This run uses the IHP SG13G2 PDK with a modified .lib file. The gates' delay, capacitance and power values were changed, so the results differ from those of the original IHP SG13G2. The other PDK files (.lef, .gds, wire RC) are unchanged.

`src/rtl/mem_bus_arbiter.sv`:
```
// Two-requester arbiter for a single Avalon-style memory port (M0 = ifetch, M1 = load/store).
// Grant is held for a whole transfer; a watchdog aborts transfers stalled by a hung slave.

module mem_bus_arbiter_port #(
   parameter logic [31:0] ERR_DATA = 32'hDEADBEEF
) (
   input  logic        granted,
   input  logic        abort,
   input  logic        rd,
   input  logic        wr,
   input  logic [31:0] mem_readdata,
   input  logic        mem_waitrequest,
   output logic        req,
   output logic [31:0] readdata,
   output logic        waitrequest
);
   assign req = rd | wr;

   // A requester that does not own the bus is always stalled and sees zero data.
   always_comb begin
      readdata    = '0;
      waitrequest = 1'b1;
      if (granted) begin
         if (abort) begin
            readdata    = ERR_DATA;
            waitrequest = 1'b0;
         end else begin
            readdata    = mem_readdata;
            waitrequest = mem_waitrequest;
         end
      end
   end
endmodule

module mem_bus_arbiter #(
   parameter int          PRIORITY_MODE  = 0,
   parameter int          TIMEOUT_CYCLES = 16,
   parameter logic [31:0] ERR_DATA       = 32'hDEADBEEF
) (
   input  logic        clk,
   input  logic        reset,
   input  logic [31:0] m0_address,
   input  logic        m0_read,
   input  logic        m0_write,
   input  logic [31:0] m0_writedata,
   input  logic [3:0]  m0_byteenable,
   output logic [31:0] m0_readdata,
   output logic        m0_waitrequest,
   input  logic [31:0] m1_address,
   input  logic        m1_read,
   input  logic        m1_write,
   input  logic [31:0] m1_writedata,
   input  logic [3:0]  m1_byteenable,
   output logic [31:0] m1_readdata,
   output logic        m1_waitrequest,
   output logic [31:0] address,
   output logic        read,
   output logic        write,
   output logic [31:0] writedata,
   output logic [3:0]  byteenable,
   input  logic [31:0] readdata,
   input  logic        waitrequest,
   output logic        timeout_err
);
   localparam int             CW      = (TIMEOUT_CYCLES < 1) ? 1 : $clog2(TIMEOUT_CYCLES + 1);
   localparam logic [CW-1:0]  TMAX    = CW'(TIMEOUT_CYCLES);
   localparam bit             WDOG_EN = (TIMEOUT_CYCLES != 0);

   typedef enum logic {IDLE, BUSY} state_t;

   state_t          state, state_nx;
   logic            owner, owner_nx;
   logic            last_owner, last_nx;
   logic [CW-1:0]   wait_cnt, cnt_nx;
   logic            err_nx;
   logic            abort;

   logic [1:0][31:0] m_addr, m_wdata, port_rdata;
   logic [1:0][3:0]  m_be;
   logic [1:0]       m_rd, m_wr, req, granted, port_wait;

   assign m_addr  = {m1_address, m0_address};
   assign m_wdata = {m1_writedata, m0_writedata};
   assign m_be    = {m1_byteenable, m0_byteenable};
   assign m_rd    = {m1_read, m0_read};
   assign m_wr    = {m1_write, m0_write};

   assign granted[0] = (state == BUSY) && !owner;
   assign granted[1] = (state == BUSY) && owner;

   genvar n;
   generate
      for (n = 0; n < 2; n++) begin : g_port
         mem_bus_arbiter_port #(.ERR_DATA(ERR_DATA)) u_port (
            .granted         (granted[n]),
            .abort           (abort),
            .rd              (m_rd[n]),
            .wr              (m_wr[n]),
            .mem_readdata    (readdata),
            .mem_waitrequest (waitrequest),
            .req             (req[n]),
            .readdata        (port_rdata[n]),
            .waitrequest     (port_wait[n])
         );
      end
   endgenerate

   assign m0_readdata    = port_rdata[0];
   assign m1_readdata    = port_rdata[1];
   assign m0_waitrequest = port_wait[0];
   assign m1_waitrequest = port_wait[1];

   always_ff @(posedge clk or negedge reset) begin
      if (!reset) begin
         state       <= IDLE;
         owner       <= 1'b0;
         last_owner  <= 1'b1;
         wait_cnt    <= '0;
         timeout_err <= 1'b0;
      end else begin
         state       <= state_nx;
         owner       <= owner_nx;
         last_owner  <= last_nx;
         wait_cnt    <= cnt_nx;
         timeout_err <= err_nx;
      end
   end

   always_comb begin
      state_nx   = state;
      owner_nx   = owner;
      last_nx    = last_owner;
      cnt_nx     = wait_cnt;
      err_nx     = timeout_err;
      abort      = 1'b0;
      address    = '0;
      read       = 1'b0;
      write      = 1'b0;
      writedata  = '0;
      byteenable = '0;
      case (state)
         IDLE: begin
            cnt_nx = '0;
            if (req[0] || req[1]) begin
               state_nx = BUSY;
               if (req[0] && req[1])
                  owner_nx = (PRIORITY_MODE != 0) ? 1'b0 : ~last_owner;
               else
                  owner_nx = req[1];
            end
         end
         BUSY: begin
            address    = m_addr[owner];
            writedata  = m_wdata[owner];
            byteenable = m_be[owner];
            write      = m_wr[owner];
            read       = m_rd[owner] & ~m_wr[owner];
            // The watchdog wins over everything else so a stuck slave always gets released.
            if (WDOG_EN && (wait_cnt == TMAX)) begin
               abort    = 1'b1;
               read     = 1'b0;
               write    = 1'b0;
               err_nx   = 1'b1;
               state_nx = IDLE;
               last_nx  = owner;
               cnt_nx   = '0;
            end else if (!req[owner]) begin
               state_nx = IDLE;
               cnt_nx   = '0;
            end else if (!waitrequest) begin
               state_nx = IDLE;
               last_nx  = owner;
               cnt_nx   = '0;
            end else if (wait_cnt != TMAX) begin
               cnt_nx = wait_cnt + 1'b1;
            end
         end
         default: state_nx = IDLE;
      endcase
   end
endmodule

```
`config.mk`:
```
export PLATFORM = ihp-sg13g2
export DESIGN_NAME = mem_bus_arbiter
export DESIGN_NICKNAME = d
export VERILOG_FILES = /design/src/rtl/mem_bus_arbiter.sv
export SDC_FILE = /design/constraint.sdc
export NUM_CORES = 1
export LEC_CHECK = 0
export BUFFER_PORTS_ARGS = -buffer_cell sg13g2_buf_2
export CAP_MARGIN = 20
export CORE_MARGIN = 20
export CORE_UTILIZATION = 37
export CTS_BUF_LIST = sg13g2_buf_8
export DETAILED_ROUTE_END_ITERATION = 7
export HOLD_SLACK_MARGIN = 0.12
export LIB_FILES = /design/modified/sg13g2_stdcell_typ_1p20V_25C.lib
export PLACE_DENSITY = 0.85
export SETUP_SLACK_MARGIN = 0.15
export SLEW_MARGIN = 20
export SYNTH_ARGS = -nofsm -noshare
export SYNTH_HDL_FRONTEND = slang
export SYNTH_SLANG_ARGS = --single-unit
```
`constraint.sdc`:
```
create_clock -name clk -period 1.8 [get_ports clk]
set_clock_uncertainty 0.15 [all_clocks]
set_input_delay 0.27 -clock clk [delete_from_list [all_inputs] [get_ports clk]]
set_output_delay 0.27 -clock clk [all_outputs]
set_load 0.02 [all_outputs]
```
`ihp-sg13g2_excerpts/config.mk`:
```
# Some lines of ihp-sg13g2/config.mk
# A value set with ?= is a default, which the design's own settings replace.
export DONT_USE_CELLS += \
sg13g2_lgcp_1 \
sg13g2_sighold \
sg13g2_slgcp_1 \
sg13g2_dfrbp_2
export IO_PLACER_V ?= Metal2
export IO_PLACER_H ?= Metal3
export MIN_ROUTING_LAYER    ?= Metal2
export MAX_ROUTING_LAYER    ?= Metal5
```
`ihp-sg13g2_excerpts/tech.lef`:
```
# Some lines of ihp-sg13g2/lef/sg13g2_tech.lef
LAYER Metal1
  TYPE ROUTING ;
  DIRECTION HORIZONTAL ;
  PITCH 0.42 ;
  WIDTH 0.16 ;
END Metal1
LAYER Metal2
  TYPE ROUTING ;
  DIRECTION VERTICAL ;
  PITCH 0.48 ;
  WIDTH 0.20 ;
END Metal2
LAYER Metal3
  TYPE ROUTING ;
  DIRECTION HORIZONTAL ;
  PITCH 0.42 ;
  WIDTH 0.20 ;
END Metal3
LAYER Metal4
  TYPE ROUTING ;
  DIRECTION VERTICAL ;
  PITCH 0.48 ;
  WIDTH 0.20 ;
END Metal4
LAYER Metal5
  TYPE ROUTING ;
  DIRECTION HORIZONTAL ;
  PITCH 0.42 ;
  WIDTH 0.20 ;
END Metal5
# Some lines of ihp-sg13g2/lef/sg13g2_stdcell.lef
SITE CoreSite
  CLASS CORE ;
  SIZE 0.48 BY 3.78 ;
END CoreSite
```
`ihp-sg13g2_excerpts/setRC.tcl`:
```
# Some lines of ihp-sg13g2/setRC.tcl
# Resistance in kohm and capacitance in pF, per um of wire. Final timing uses extracted values instead.
set_layer_rc -layer Metal2 -resistance 2.53519E-03 -capacitance 1.69121E-04
set_layer_rc -layer Metal3 -resistance 1.54329E-03 -capacitance 1.82832E-04
set_layer_rc -layer Metal4 -resistance 6.31424E-04 -capacitance 1.66454E-04
set_layer_rc -layer Metal5 -resistance 6.84051E-04 -capacitance 8.57431E-05
set_wire_rc -signal -resistance 2.07259E-03 -capacitance 1.73072E-04
set_wire_rc -clock -resistance 2.48603E-03 -capacitance 1.44812E-04
```
`ihp-sg13g2_excerpts/modified/cells.lib`:
```
/* modified .lib: these are not the original PDK's values */
/* An excerpt, not the whole library; the values are the modified ones that the flow read. Cells:
   for some kinds of gate, the type with the most instances after synthesis (run 1). Some cells of
   the worst setup path after synthesis (run 1) are included. Some of that path's arcs have their
   delay table, with only the index points near the path's slews and loads. The other tables are
   samples, cut to their first index points. Everything else is left out. */
/* /design/modified/sg13g2_stdcell_typ_1p20V_25C.lib (modified) */
library (sg13g2_stdcell_typ_1p20V_25C) {
  delay_model : table_lookup;
  capacitive_load_unit (1,pf);
  leakage_power_unit : "1pW";
  time_unit : "1ns";
  voltage_unit : "1V";
  nom_voltage : 1.2;
  power_lut_template (POWER_7x7ds1) {
    variable_1 : input_transition_time;
    variable_2 : total_output_net_capacitance;
  }
  lu_table_template (TIMING_DELAY_7x7ds1) {
    variable_1 : input_net_transition;
    variable_2 : total_output_net_capacitance;
  }
  cell (sg13g2_a21oi_1) {
    area : 9.072;
    cell_leakage_power : 89.2921;
    pin (Y) {
      direction : "output";
      function : "!((A1*A2)+B1)";
      max_capacitance : 0.3;
      timing () {
        related_pin : "A1";
        timing_sense : negative_unate;
        timing_type : combinational;
        cell_rise (TIMING_DELAY_7x7ds1) {
          index_1 ("0.0186, 0.0966");
          index_2 ("0.001, 0.0234");
          values ( \
            "0.0558231, 0.212657", \
            "0.0864509, 0.251283" \
          );
        }
      }
      internal_power () {
        related_pin : "B1";
        rise_power (POWER_7x7ds1) {
          index_1 ("0.0186, 0.0966, 0.174");
          index_2 ("0.001, 0.0234");
          values ( \
            "0.00143311, 0.00171904", \
            "0.00139512, 0.00156001", \
            "0.00149353, 0.00151109" \
          );
        }
      }
    }
    pin (A1) {
      direction : "input";
      capacitance : 0.00232072;
    }
    pin (A2) {
      direction : "input";
      capacitance : 0.00234811;
    }
    pin (B1) {
      direction : "input";
      capacitance : 0.00221628;
    }
  }
  cell (sg13g2_and2_1) {
    area : 9.072;
    cell_leakage_power : 166.508;
    pin (X) {
      direction : "output";
      function : "(A*B)";
      max_capacitance : 0.3;
    }
    pin (A) {
      direction : "input";
      capacitance : 0.00183064;
    }
    pin (B) {
      direction : "input";
      capacitance : 0.00182601;
    }
  }
  cell (sg13g2_and3_1) {
    area : 12.7008;
    pin (X) {
      direction : "output";
      function : "(A*B*C)";
      max_capacitance : 0.3;
      timing () {
        related_pin : "C";
        timing_sense : positive_unate;
        timing_type : combinational;
        cell_rise (TIMING_DELAY_7x7ds1) {
          index_1 ("0.174, 0.3294");
          index_2 ("0.001, 0.0234");
          values ( \
            "0.267363, 0.402934", \
            "0.32284, 0.46364" \
          );
        }
      }
    }
    pin (A) {
      direction : "input";
      capacitance : 0.00182572;
    }
    pin (B) {
      direction : "input";
      capacitance : 0.00181038;
    }
    pin (C) {
      direction : "input";
      capacitance : 0.00181619;
    }
  }
  cell (sg13g2_buf_1) {
    area : 7.2576;
    cell_leakage_power : 159.96;
    pin (X) {
      direction : "output";
      function : "A";
      max_capacitance : 0.3;
    }
    pin (A) {
      direction : "input";
      capacitance : 0.00165227;
    }
  }
  cell (sg13g2_buf_16) {
    area : 45.36;
    pin (X) {
      direction : "output";
      function : "A";
      max_capacitance : 4.8;
      timing () {
        related_pin : "A";
        timing_sense : positive_unate;
        timing_type : combinational;
        cell_fall (TIMING_DELAY_7x7ds1) {
          index_1 ("0.0186, 0.0966, 0.174");
          index_2 ("0.001, 0.3744");
          values ( \
            "0.0656478, 0.134742", \
            "0.104163, 0.174604", \
            "0.129736, 0.2023" \
          );
        }
      }
    }
    pin (A) {
      direction : "input";
      capacitance : 0.0124464;
    }
  }
  cell (sg13g2_dfrbpq_1) {
    area : 48.9888;
    cell_leakage_power : 622.83;
    pin (Q) {
      direction : "output";
      function : "IQ";
      max_capacitance : 0.3;
      timing () {
        related_pin : "CLK";
        timing_sense : non_unate;
        timing_type : rising_edge;
        cell_fall (TIMING_DELAY_7x7ds1) {
          index_1 ("0.0186, 0.0966, 0.174");
          index_2 ("0.001, 0.0234");
          values ( \
            "0.246856, 0.334589", \
            "0.30703, 0.394965", \
            "0.347483, 0.435371" \
          );
        }
      }
    }
    pin (CLK) {
      direction : "input";
      capacitance : 0.00218805;
    }
    pin (D) {
      direction : "input";
      capacitance : 0.0011215;
    }
    pin (RESET_B) {
      direction : "input";
      capacitance : 0.00401846;
    }
    ff (IQ,IQN) {
      clear : "RESET_B'";
      clocked_on : "CLK";
      next_state : "D";
    }
  }
  cell (sg13g2_inv_1) {
    area : 5.4432;
    cell_leakage_power : 76.8639;
    pin (Y) {
      direction : "output";
      function : "!(A)";
      max_capacitance : 0.3;
      timing () {
        related_pin : "A";
        timing_sense : negative_unate;
        timing_type : combinational;
        cell_rise (TIMING_DELAY_7x7ds1) {
          index_1 ("0.0186, 0.0966, 0.174");
          index_2 ("0.001, 0.0234");
          values ( \
            "0.0265285, 0.109517", \
            "0.0513851, 0.164319", \
            "0.0638025, 0.207729" \
          );
        }
      }
    }
    pin (A) {
      direction : "input";
      capacitance : 0.00220794;
    }
  }
  cell (sg13g2_nand2_1) {
    area : 7.2576;
    cell_leakage_power : 79.6207;
    pin (Y) {
      direction : "output";
      function : "!(A*B)";
      max_capacitance : 0.3;
      timing () {
        related_pin : "A";
        timing_sense : negative_unate;
        timing_type : combinational;
        cell_rise (TIMING_DELAY_7x7ds1) {
          index_1 ("0.0186, 0.0966, 0.174");
          index_2 ("0.001, 0.0234, 0.039");
          values ( \
            "0.0270344, 0.103364, 0.154814", \
            "0.0520097, 0.15412, 0.207406", \
            "0.0644734, 0.194337, 0.253986" \
          );
        }
      }
      internal_power () {
        related_pin : "B";
        rise_power (POWER_7x7ds1) {
          index_1 ("0.0186, 0.0966, 0.174");
          index_2 ("0.001, 0.0234");
          values ( \
            "0.0015537, 0.00167122", \
            "0.00143219, 0.00156279", \
            "0.00152486, 0.00151367" \
          );
        }
      }
    }
    pin (A) {
      direction : "input";
      capacitance : 0.00297251;
    }
    pin (B) {
      direction : "input";
      capacitance : 0.00306746;
    }
  }
  cell (sg13g2_nor2_1) {
    area : 7.2576;
    pin (Y) {
      direction : "output";
      function : "!(A+B)";
      max_capacitance : 0.3;
      timing () {
        related_pin : "A";
        timing_sense : negative_unate;
        timing_type : combinational;
        cell_rise (TIMING_DELAY_7x7ds1) {
          index_1 ("0.0186, 0.0966, 0.174");
          index_2 ("0.001, 0.0234");
          values ( \
            "0.0679556, 0.280126", \
            "0.106289, 0.330545", \
            "0.127118, 0.374538" \
          );
        }
      }
    }
    pin (A) {
      direction : "input";
      capacitance : 0.00218929;
    }
    pin (B) {
      direction : "input";
      capacitance : 0.00210172;
    }
  }
  cell (sg13g2_nor2_2) {
    area : 10.8864;
    cell_leakage_power : 175.813;
    pin (Y) {
      direction : "output";
      function : "!(A+B)";
      max_capacitance : 0.3;
      internal_power () {
        related_pin : "B";
        rise_power (POWER_7x7ds1) {
          index_1 ("0.0186, 0.0966, 0.174");
          index_2 ("0.001, 0.0234");
          values ( \
            "0.00396426, 0.00471827", \
            "0.00391922, 0.00418772", \
            "0.00422421, 0.00412534" \
          );
        }
      }
    }
    pin (A) {
      direction : "input";
      capacitance : 0.00417839;
    }
    pin (B) {
      direction : "input";
      capacitance : 0.00403511;
    }
  }
  cell (sg13g2_nor4_2) {
    area : 21.7728;
    pin (Y) {
      direction : "output";
      function : "!(A+B+C+D)";
      max_capacitance : 0.6;
      timing () {
        related_pin : "A";
        timing_sense : negative_unate;
        timing_type : combinational;
        cell_rise (TIMING_DELAY_7x7ds1) {
          index_1 ("0.0186, 0.0966");
          index_2 ("0.001, 0.0468");
          values ( \
            "0.18015, 0.625505", \
            "0.221389, 0.667634" \
          );
        }
      }
    }
    pin (A) {
      direction : "input";
      capacitance : 0.00414639;
    }
    pin (B) {
      direction : "input";
      capacitance : 0.00411636;
    }
    pin (C) {
      direction : "input";
      capacitance : 0.00408388;
    }
    pin (D) {
      direction : "input";
      capacitance : 0.00398446;
    }
  }
  cell (sg13g2_o21ai_1) {
    area : 9.072;
    cell_leakage_power : 164.632;
    pin (Y) {
      direction : "output";
      function : "!((A1+A2)*B1)";
      max_capacitance : 0.3;
      timing () {
        related_pin : "A1";
        timing_sense : negative_unate;
        timing_type : combinational;
        cell_rise (TIMING_DELAY_7x7ds1) {
          index_1 ("0.0186, 0.0966");
          index_2 ("0.001, 0.0234");
          values ( \
            "0.110957, 0.371221", \
            "0.158278, 0.425013" \
          );
        }
      }
    }
    pin (A1) {
      direction : "input";
      capacitance : 0.00364127;
    }
    pin (A2) {
      direction : "input";
      capacitance : 0.00360785;
    }
    pin (B1) {
      direction : "input";
      capacitance : 0.0034664;
    }
  }
  cell (sg13g2_or2_2) {
    area : 10.8864;
    cell_leakage_power : 247.135;
    pin (X) {
      direction : "output";
      function : "(A+B)";
      max_capacitance : 0.6;
      timing () {
        related_pin : "A";
        timing_sense : positive_unate;
        timing_type : combinational;
        cell_rise (TIMING_DELAY_7x7ds1) {
          index_1 ("0.0186, 0.0966, 0.174");
          index_2 ("0.001, 0.0468, 0.078");
          values ( \
            "0.0898795, 0.186552, 0.245485", \
            "0.145965, 0.243675, 0.302585", \
            "0.184278, 0.284881, 0.343694" \
          );
        }
      }
    }
    pin (A) {
      direction : "input";
      capacitance : 0.00218592;
    }
    pin (B) {
      direction : "input";
      capacitance : 0.00203243;
    }
  }
  cell (sg13g2_xor2_1) {
    area : 14.5152;
    cell_leakage_power : 125.676;
    pin (X) {
      direction : "output";
      function : "(A^B)";
      max_capacitance : 0.3;
      timing () {
        related_pin : "A";
        timing_sense : non_unate;
        timing_type : combinational;
        cell_rise (TIMING_DELAY_7x7ds1) {
          index_1 ("0.0186, 0.0966, 0.174");
          index_2 ("0.001, 0.0234, 0.039");
          values ( \
            "0.0593135, 0.192574, 0.283843", \
            "0.088213, 0.226005, 0.317571", \
            "0.105899, 0.254146, 0.346479" \
          );
        }
      }
    }
    pin (A) {
      direction : "input";
      capacitance : 0.00620489;
    }
    pin (B) {
      direction : "input";
      capacitance : 0.00554646;
    }
  }
}
```
(results with the modified .lib)
* Use of the excerpt's cells after synthesis (run 1)
Instances and area:
- nand2_1 | count 73, area 529.8 µm²
- a21oi_1 | count 70, area 635.0 µm²
- nor2_2 | count 53, area 577.0 µm²
- nor2_1 | count 31, area 225.0 µm²
- buf_1 | count 27, area 196.0 µm²
- and2_1 | count 17, area 154.2 µm²
- dfrbpq_1 | count 9, area 440.9 µm²
- buf_16 | count 4, area 181.4 µm²
- xor2_1 | count 3, area 43.5 µm²
- o21ai_1 | count 3, area 27.2 µm²
- or2_2 | count 2, area 21.8 µm²
- nor4_2 | count 1, area 21.8 µm²
- and3_1 | count 1, area 12.7 µm²
- inv_1 | count 1, area 5.4 µm²
- other types (12) | count 91, area 865.4 µm²
- total | count 386, area 3937.1 µm²

* Slew, load and delay along the worst setup path after synthesis (run 1)
Ideal clock, no wire load.
Launch: path type register to output, clock arrival at the launching flip-flop 0.0000 ns
Arc by arc:
- dfrbpq_1 | timing arc CLK->Q, edges rise->fall, slew at the input 0.0000 ns, fanout 1, load capacitance 0.0122 pF, arc delay 0.2765 ns, arrival at the output 0.2765 ns
- buf_16 | timing arc A->X, edges fall->fall, slew at the input 0.0747 ns, fanout 6, load capacitance 0.0212 pF, arc delay 0.0972 ns, arrival at the output 0.3737 ns
- nor4_2 | timing arc A->Y, edges fall->rise, slew at the input 0.0228 ns, fanout 3, load capacitance 0.0069 pF, arc delay 0.2398 ns, arrival at the output 0.6135 ns
- and3_1 | timing arc C->X, edges rise->rise, slew at the input 0.2025 ns, fanout 1, load capacitance 0.0028 pF, arc delay 0.2886 ns, arrival at the output 0.9021 ns
- buf_4 | timing arc A->X, edges rise->rise, slew at the input 0.0598 ns, fanout 3, load capacitance 0.0210 pF, arc delay 0.1137 ns, arrival at the output 1.0158 ns
- buf_16 | timing arc A->X, edges rise->rise, slew at the input 0.0412 ns, fanout 10, load capacitance 0.0426 pF, arc delay 0.0781 ns, arrival at the output 1.0939 ns
- nor2_1 | timing arc B->Y, edges rise->fall, slew at the input 0.0266 ns, fanout 2, load capacitance 0.0043 pF, arc delay 0.0519 ns, arrival at the output 1.1458 ns
- nor2_1 | timing arc A->Y, edges fall->rise, slew at the input 0.0363 ns, fanout 1, load capacitance 0.0200 pF, arc delay 0.2590 ns, arrival at the output 1.4047 ns
At the end point: arrival time 1.4047 ns, data required time 1.3800 ns, slack -0.0247 ns

(results with the modified .lib)
==> out/results.ini, run 1 <==
[run_status]
status = finished, violations left
violations = setup timing

[route]
route.metal4.wl_um = 1320
vias = 3916
viasPerCell = 5.29
wl_metal2_um = 10800
drtIter0Drc = 241
drc = 0
metal3_length_um = 8920
ant_nets = 0
highest_layer = Metal5
wl_per_cell_um = 28.4
dr.pass1.iters = 4
routed_wl_um = 21000

[timing]
drv_fanout = 0
period_minus_slack_ps = 2040
whs_ps = 253
setup_viol = 66
fin_setup_tns_ps = -12080
fmax_mhz = 491
rsz0062_at_grt = yes
slew_viol_final = 0
finalWorstSetupSlack_ps = -236
hold_violations = 0
timing.final.crit_share = 1.13
relSlewSlack = 0.898
tightest_slew_ps = 257

[synthesis]
syn-instance-count = 386
yosys_most_used_dff = dfrbpq_1
synth_area_leaders = a21oi_1 16%, nand2b_1 16%, nor2_2 15%
synthesis.area_um2 = 3940
yosys_warnings = 1
ys_seq_elements = 9
synth_area_leader_cell = a21oi_1
syn_area_per_cell_um2 = 10.2
synth_nets = 561
ys_seq_area_frac = 0.112
netlist.area_leader.share = 0.161
ys_types = 26

[cts]
numCtsBuffers = 3
cts_hold_buf = 0
cts-root-buf = buf_8
cts_tree = built
clock-sinks = 9
clock_latency_ps = 130
clk_pin_slew_ps = 30
htree_levels = 1
cts.path.max_buffers = 2

[power]
p_sw_mw = 1.74
pwr-share-seq = 0.059
power.internal_mw = 1.76
power_frac_comb = 0.892
clock_power_share = 0.049
power.density_nw_per_um2 = 448
peakVddDrop_mv = 11.3
p_sw_frac = 0.498
power.leakage_nw = 251

[critical_path]
critPathRequiredTime_ps = 1380
end_kind = output port
worstRegToRegCells = 6
cp_cell_sequence = nor4_2, and3_1, buf_8, nor2_2, and2_2, buf_4
path_max_fanout = 8
cp.arrival_ps = 1620
cp-start-kind = flop
crit_path_top_delay_cell = and3_1
cpPeakStageDelay_ps = 340
critical_path_class = reg -> out

[grt]
overflow = 0
grt_use_total = 0.124
antenna_found_initial = 0
grt_pass1_vias = 3570
grt_max_degree = 9
grt_pass1_wl_um = 27500

[place]
place_area_um2 = 6910
hpwl_um = 17300
place_ws_ps = 4.24
place_congestion = 0.642
port_buffers = 311

[final_layout]
final_layout_size_suffix_gt1_frac = 0.623
area_growth_pct = 98.2
num_antenna_cells = 0
final_nets = 916
final_cell_mix = 298 x buf_2, 76 x nor2_2, 70 x nand2_1
layout_commonest_cell = buf_2
final_util = 0.773
fin_area_um2 = 7800
n_fill_cell = 459

[job]
max-cap-violations = 0

[die]
nWellTaps = 0
row_count = 26
die_h_um = 143
die-area_um2 = 20500
ios = 312
dieWidth_um = 143
core-area_um2 = 10100
initial_core_util = 0.390

[hold_path]
hold_path.class = in -> async

[worst max-delay path: cells and delay by family, from the launching register on]
family / cells / cell delay, ps
and+or+nand+nor: 4 / 960
buffers and inverters: 2 / 220
DFF: 1 / 300
[cells in the mapped netlist (4+ instances only)]
library cell and instances:
a21oi_1 70, and2_1 17, buf_1 27, buf_16 4, dfrbpq_1 9, nand2_1 73
nand2b_1 69, nor2_1 31, nor2_2 53, nor3_1 4
[layout make-up]
type / instances / area, um2 / area share
repair buffers: 384 / 4040 / 0.517
clock inverters: 1 / 5.44 / 0.000698
flip-flops and latches: 9 / 448 / 0.0574
multi-input cells: 342 / 3240 / 0.415
clock buffers: 3 / 70.8 / 0.00907
inverters: 1 / 7.26 / 0.000930
[routing by layer]
layer | track usage | up-vias
Metal2 | 0.322 | 1796
Metal3 | 0.185 | 179
Metal4 | 0.00484 | 2
Metal5 | 0 | -
Metal1 | - | 1939
[power by group through the flow]
stage	registers, mW	clock network, mW	logic, mW
floorplan	0.194	0	1.56
global placement	0.206	0	2.56
detailed placement	0.205	0	2.63
CTS	0.207	0.168	2.82
global route	0.211	0.177	3.32
finish	0.208	0.171	3.12
[final timing paths]
check                       startpoint              end  slack [ps]
max                        wait_cnt[3]  m0_readdata[22]        -240
min                              reset            owner         250
max reg2reg                wait_cnt[3]       last_owner          60
min reg2reg                      state            state         350
max in group asynchronous        reset      wait_cnt[4]         990
min in group clk           waitrequest            state         290
[metrics by stage]
stage / cells / total power [mW]
after floorplan: 386 / 1.75
after global placement: 728 / 2.77
after detailed placement: 728 / 2.84
after CTS: 733 / 3.20
after global routing: 740 / 3.71
final: 740 / 3.50
[state kept, by name (all words and copies together), names as in the netlist]
| signal | cells |
|---|---|
| state | 1 |
| wait_cnt | 5 |
| owner | 1 |
| timeout_err | 1 |
| last_owner | 1 |
[cell families after synthesis]
family	after synthesis	share of synthesized area
AOI/OAI and AO/OA	76	0.176
xor gates and xnor gates	4	0.0147
DFF	9	0.112
and+or+nand+nor	262	0.591
buffers and inverters	35	0.106
[timing repair]
action                     4_1_cts  5_1_grt
setup endpoints to repair      130      132
pin swaps                       10        7
setup buffers                    1        7
gates resized for setup         49       54
No activity file was read; power rests on OpenSTA's default activity.
==> run 2, diff against run 1 <==
--- a/config.mk
+++ b/config.mk
@@ -7,7 +7,7 @@
 export LEC_CHECK = 0
 export BUFFER_PORTS_ARGS = -buffer_cell sg13g2_buf_2
 export CAP_MARGIN = 20
-export CORE_MARGIN = 20
+export CORE_MARGIN = 24
 export CORE_UTILIZATION = 37
 export CTS_BUF_LIST = sg13g2_buf_8
 export DETAILED_ROUTE_END_ITERATION = 7
(results with the modified .lib)
==> run 2 against run 1 <==
Net effect: the flow still finishes with violations (setup timing); register-to-register slack better by 150 ps; largest cell class unchanged; clock power fell by 4%; die area increased by 11%; count of clock-buffer cells in the layout is the same; global-route usage decreased by 0.060 points; worst setup slack gained 68 ps; utilization increased by 0.90 points; critical path depth is 2 higher; hold slack worse by 20 ps; fmax up 3.4%; final cell count up 0.68%; sequential power is essentially flat.
==> out/results.ini, run 2 (synthesized netlist as in run 1, its figures left out) <==
[critical_path]
crit_family = simple AND/OR/NAND/NOR gates
worstRegToRegCells = 6  ; unchanged
crit_buf_inv = 4  ; +2
end_kind = output port
cpPeakStageDelay_ps = 300  ; -40 ps
r2r_slack_ps = 210  ; +150 ps
crit_path_top_delay_cell = and3_1
rr_endpoint = last_owner
cp_cell_sequence = nor4_2, and3_1, buf_2, buf_8, buf_16, nor2_2, nor2_2, buf_8
critical_path_class = reg -> out
cp.arrival_ps = 1550  ; -70 ps
critPathRequiredTime_ps = 1380  ; about the same
path_max_fanout = 8  ; unchanged
cp-start-kind = flop
crit-reg2reg-launch = wait_cnt[3]

[power]
power.density_nw_per_um2 = 448  ; about the same
power.internal_mw = 1.77  ; +0.65%
p_sw_mw = 1.77  ; +1.7%
clock_power_share = 0.047  ; -0.002
p_sw_frac = 0.500  ; +0.00257
power.leakage_nw = 255  ; +1.7%
power_mw = 3.54  ; +1.2%
pwr-share-seq = 0.059  ; about the same
peakVddDrop_mv = 9.54  ; -15%
power_frac_comb = 0.895  ; +0.003

[die]
dieWidth_um = 151  ; +5.6%
die_h_um = 151  ; +5.6%
core-area_um2 = 10100  ; unchanged
nWellTaps = 0  ; unchanged
die-area_um2 = 22800  ; +11%
row_count = 26  ; unchanged
ios = 312  ; unchanged
initial_core_util = 0.390  ; unchanged

[run_status]
violations = setup timing
status = finished, violations left

[timing]
rsz0062_at_grt = yes
hold_violations = 0  ; unchanged
period_minus_slack_ps = 1970  ; -67.8 ps
relSlewSlack = 0.893  ; -0.00503
setup_viol = 66  ; unchanged
tightest_slew_ps = 269  ; +12.6 ps
finalWorstSetupSlack_ps = -169  ; +67.8 ps
drv_fanout = 0  ; unchanged
slew_viol_final = 0  ; unchanged
timing.final.crit_share = 1.09  ; -0.0376
fmax_mhz = 508  ; +3.4%

[grt]
overflow = 0  ; unchanged
grt_pass1_wl_um = 29800  ; +8.6%
grt_use_total = 0.123  ; -0.000596
grt_pass1_vias = 3753  ; +5.1%
antenna_found_initial = 0  ; unchanged
grt_max_degree = 9  ; unchanged

[final_layout]
layout_commonest_cell = buf_2
final_cell_mix = 298 x buf_2, 73 x nor2_2, 72 x nand2_1
n_fill_cell = 427  ; -7.0%
num_antenna_cells = 0  ; unchanged
area_growth_pct = 101
fin_area_um2 = 7890  ; +1.2%
final_layout_size_suffix_gt1_frac = 0.611  ; -0.0122
final_nets = 921  ; +0.55%
regMostFlops = wait_cnt
largest_reg_flops = 5  ; unchanged

[route]
dr.pass1.iters = 4  ; unchanged
wl_per_cell_um = 30.8  ; +8.4%
drc = 0  ; unchanged
ant_nets = 0  ; unchanged
drtIter0Drc = 291  ; +21%
routed_wl_um = 23000  ; +9.2%
viasPerCell = 5.46  ; +3.1%
vias = 4064  ; +3.8%

[cts]
cts_tree = built
clk_pin_slew_ps = 20  ; about the same
cts-root-buf = buf_8
clock_latency_ps = 120  ; about the same
cts.path.max_buffers = 2  ; unchanged
htree_levels = 1  ; unchanged
clock-sinks = 9  ; unchanged
numCtsBuffers = 3  ; unchanged

[place]
place_area_um2 = 6940  ; +0.37%
port_buffers = 311  ; unchanged
place_congestion = 0.666  ; +3.7%
hpwl_um = 18900  ; +9.3%
place_ws_ps = -43.3  ; -47.5 ps

[job]
max-cap-violations = 0  ; unchanged

[hold_path]
hold_path.class = in -> async

==> run 2: changes by cell type in the layout (fill, tap and decap cells not counted), sizes merged <==
cell / delta
buf: +5
==> run 2: repair_timing <==
item | CTS | global route
pin swaps | 16 | 18
endpoints found under the hold margin | 0 | 0
setup buffers | 4 | 6
hold buffers | 0 | 0
gates resized for setup | 51 | 44
setup endpoints to repair | 127 | 133
==> run 2: how the worst max path moves through the flow <==
stage,cells after the start,slack (ps),startpoint,to
2_1_floorplan,7,80,wait_cnt[1],m0_readdata[10]
5_1_grt,8,-240,wait_cnt[3],m0_readdata[23]
4_1_cts,8,-120,wait_cnt[1],m0_readdata[1]
6_report,8,-170,wait_cnt[3],m0_readdata[6]
3_3_place_gp,7,40,wait_cnt[3],m1_readdata[1]
3_5_place_dp,7,-40,wait_cnt[3],m0_readdata[1]
==> run 2: cell type report <==
class / instances / area [um2] / share of cell area
Clock inverter: 1 / 5.44 / 0.000689
Timing Repair Buffer: 389 / 4150 / 0.526
Sequential cell: 9 / 450 / 0.0570
Clock buffer: 3 / 70.8 / 0.00896
Inverter: 1 / 10.9 / 0.00138
Multi-Input combinational cell: 342 / 3200 / 0.406
==> run 2: per-stage QoR <==
| stage | hold WS (ps) | TNS, ps | util | instances |
|---|---|---|---|---|
| 3_5_place_dp | 345 | -158 | 0.687 | 731 |
| 5_1_grt | 228 | -12270 | 0.782 | 745 |
| 3_3_place_gp | 350 | 0 | 0.687 | 731 |
| 4_1_cts | 227 | -5590 | 0.745 | 739 |
| 2_1_floorplan | 275 | 0 | - | 386 |
| 6_report | 233 | -7500 | 0.782 | 745 |
==> run 2: power groups by stage <==
stage / Combinational (mW) / Sequential (mW) / Clock [mW]
2_1_floorplan: 1.56 / 0.194 / 0
3_3_place_gp: 2.59 / 0.204 / 0
3_5_place_dp: 2.68 / 0.204 / 0
4_1_cts: 2.89 / 0.208 / 0.167
5_1_grt: 3.40 / 0.211 / 0.175
6_report: 3.17 / 0.209 / 0.165
==> run 2: metal layers <==
metal,vias up,routed length (um),track usage
Metal1,1948,-,-
Metal2,1909,11900,0.322
Metal3,205,9580,0.183
Metal4,2,1440,0.00513
Metal5,-,2,0
==> run 3, diff against run 2 <==
--- a/config.mk
+++ b/config.mk
@@ -13,7 +13,8 @@
 export DETAILED_ROUTE_END_ITERATION = 7
 export HOLD_SLACK_MARGIN = 0.12
 export LIB_FILES = /design/modified/sg13g2_stdcell_typ_1p20V_25C.lib
-export PLACE_DENSITY = 0.85
+export PLACE_DENSITY = 0.95
+export REMOVE_ABC_BUFFERS = 1
 export SETUP_SLACK_MARGIN = 0.15
 export SLEW_MARGIN = 20
 export SYNTH_ARGS = -nofsm -noshare
==> constraint.sdc (replaced) <==
create_clock -name clk -period 2.1 [get_ports clk]
set_clock_uncertainty 0.15 [all_clocks]
set_input_delay 0.315 -clock clk [delete_from_list [all_inputs] [get_ports clk]]
set_output_delay 0.315 -clock clk [all_outputs]
set_load 0.02 [all_outputs]
(results with the modified .lib)
==> run 3 against run 2 <==
Net effect: the flow still finishes with violations (setup timing); count of clock-buffer cells in the layout unchanged; register-to-register slack improved by 180 ps; wire length fell by 5.6%; sequential cell count stayed put; non-clock buffer count shrank 17; highest routed layer unchanged.
==> out/results.ini, run 3 (synthesized netlist as in run 1, its figures left out) <==
[run_status]
status = finished, violations left
violations = setup timing

[route]
drc = 0  ; unchanged
route.metal4.wl_um = 1250  ; -13%
dr.pass1.iters = 4  ; unchanged
drtIter0Drc = 398  ; +37%
highest_layer = Metal5
vias = 3910  ; -3.8%
wl_metal2_um = 11200  ; -6.2%
metal3_length_um = 9220  ; -3.8%
ant_nets = 0  ; unchanged
viasPerCell = 5.37  ; -1.5%
routed_wl_um = 21700  ; -5.6%
wl_per_cell_um = 29.8  ; -3.4%

[power]
power.internal_mw = 1.19  ; -33%
pwr-share-seq = 0.067  ; +0.008
p_sw_frac = 0.548  ; +0.0479
power.leakage_nw = 254  ; -0.45%
power_frac_comb = 0.878  ; -0.017
power_mw = 2.64  ; -26%
peakVddDrop_mv = 4.74  ; -50%
p_sw_mw = 1.44  ; -18%
power.density_nw_per_um2 = 376  ; -16%
clock_power_share = 0.054  ; +0.007

[cts]
cts.path.max_buffers = 2  ; unchanged
numCtsBuffers = 3  ; unchanged
clock_latency_ps = 130  ; about the same
cts-root-buf = buf_8
htree_levels = 1  ; unchanged
cts_tree = built
clk_pin_slew_ps = 20  ; about the same
clock-sinks = 9  ; unchanged

[grt]
overflow = 0  ; unchanged
antenna_found_initial = 0  ; unchanged
grt_use_total = 0.120  ; -0.00354
grt_pass1_wl_um = 29200  ; -1.9%
grt_max_degree = 9  ; unchanged
grt_pass1_vias = 3681  ; -1.9%

[critical_path]
r2r_slack_ps = 390  ; +180 ps
path_max_fanout = 8  ; unchanged
critPathRequiredTime_ps = 1630  ; +250 ps
cp.arrival_ps = 1640  ; +90 ps
end_kind = output port
worstRegToRegCells = 5  ; -1
cp-start-kind = flop
crit_end = m1_readdata[4]
rr_endpoint = wait_cnt[0]
crit-reg2reg-launch = owner
critPathLaunch = wait_cnt[2]
critical_path_class = reg -> out

[final_layout]
layout_commonest_cell = buf_2
final_layout_size_suffix_gt1_frac = 0.547  ; -0.0640
largest_reg_flops = 5  ; unchanged
num_antenna_cells = 0  ; unchanged
regMostFlops = wait_cnt
final_nets = 904  ; -1.8%
area_growth_pct = 77.9
final_cell_mix = 315 x buf_2, 73 x nand2_1, 70 x a21oi_1

[job]
max-cap-violations = 0  ; unchanged

[timing]
drv_fanout = 0  ; unchanged
fmax_mhz = 475
whs_ps = 264  ; +31.1 ps
timing.final.crit_share = 1.00
tightest_slew_ps = 256  ; -13.6 ps
slew_viol_final = 0  ; unchanged
fin_setup_tns_ps = -5.88  ; +7490 ps
hold_violations = 0  ; unchanged
period_minus_slack_ps = 2110
relSlewSlack = 0.898  ; +0.00544
setup_viol = 2  ; -97%
finalWorstSetupSlack_ps = -5.26  ; +163 ps
rsz0062_at_grt = yes

[hold_path]
hold_path.class = in -> async

[die]
dieWidth_um = 151  ; unchanged
initial_core_util = 0.390  ; unchanged
nWellTaps = 0  ; unchanged
die-area_um2 = 22800  ; unchanged
core-area_um2 = 10100  ; unchanged
die_h_um = 151  ; unchanged
row_count = 26  ; unchanged
ios = 312  ; unchanged

[place]
port_buffers = 311  ; unchanged
hpwl_um = 18900  ; about the same
place_congestion = 0.647  ; -2.9%

## run 3: final cells by class
| class | count | area [um2] |
|---|---|---|
| Timing Repair Buffer | 372 | 3360 |
| Multi-Input combinational cell | 342 | 3120 |
| Fill cell | 500 | 3090 |
| Sequential cell | 9 | 446 |
| Clock buffer | 3 | 70.8 |
| Inverter | 1 | 7.26 |
| Clock inverter | 1 | 5.44 |
## run 3: power groups by stage
stage | Sequential [mW] | Combinational (mW) | Clock (mW)
2_1_floorplan | 0.300 | 1.34 | 0
3_3_place_gp | 0.177 | 2.16 | 0
3_5_place_dp | 0.179 | 2.23 | 0
4_1_cts | 0.180 | 2.24 | 0.144
5_1_grt | 0.183 | 2.50 | 0.153
6_report | 0.178 | 2.32 | 0.143
## run 3: how the worst min path moves through the flow
stage                              to   startpoint
after floorplan            last_owner        reset
after CTS                 timeout_err        reset
final                     timeout_err        reset
after global placement    timeout_err  timeout_err
after detailed placement  timeout_err  timeout_err
after global routing      timeout_err        reset
## run 3: metal layers
layer,vias to the layer above,track usage
Metal1,1910,-
Metal2,1789,0.321
Metal3,209,0.175
Metal4,2,0
Metal5,-,0
## run 3: worst max-delay path, cell delays in order (launching register included)
cell and delay (ps):
dfrbpq_2 290, nor4_2 250, and3_1 320, buf_1 100, buf_2 80, buf_8 70, nor2_2 90, and2_1 190
buf_2 120
## run 3: repair_timing
action | CTS | global route
resized for setup | 10 | 15
hold buffers | 0 | 0
pin swaps | 24 | 11
setup buffers | 3 | 4
setup endpoints to repair | 78 | 90
## run 3: through the flow
step	setup slack, ps	std cells	util	area (um2)
2_1_floorplan	-2170	352	-	3530
3_3_place_gp	175	717	0.669	6750
3_5_place_dp	30.1	717	0.669	6750
4_1_cts	116	724	0.683	6890
5_1_grt	-93.7	728	0.694	7000
6_report	-5.26	728	0.694	7000
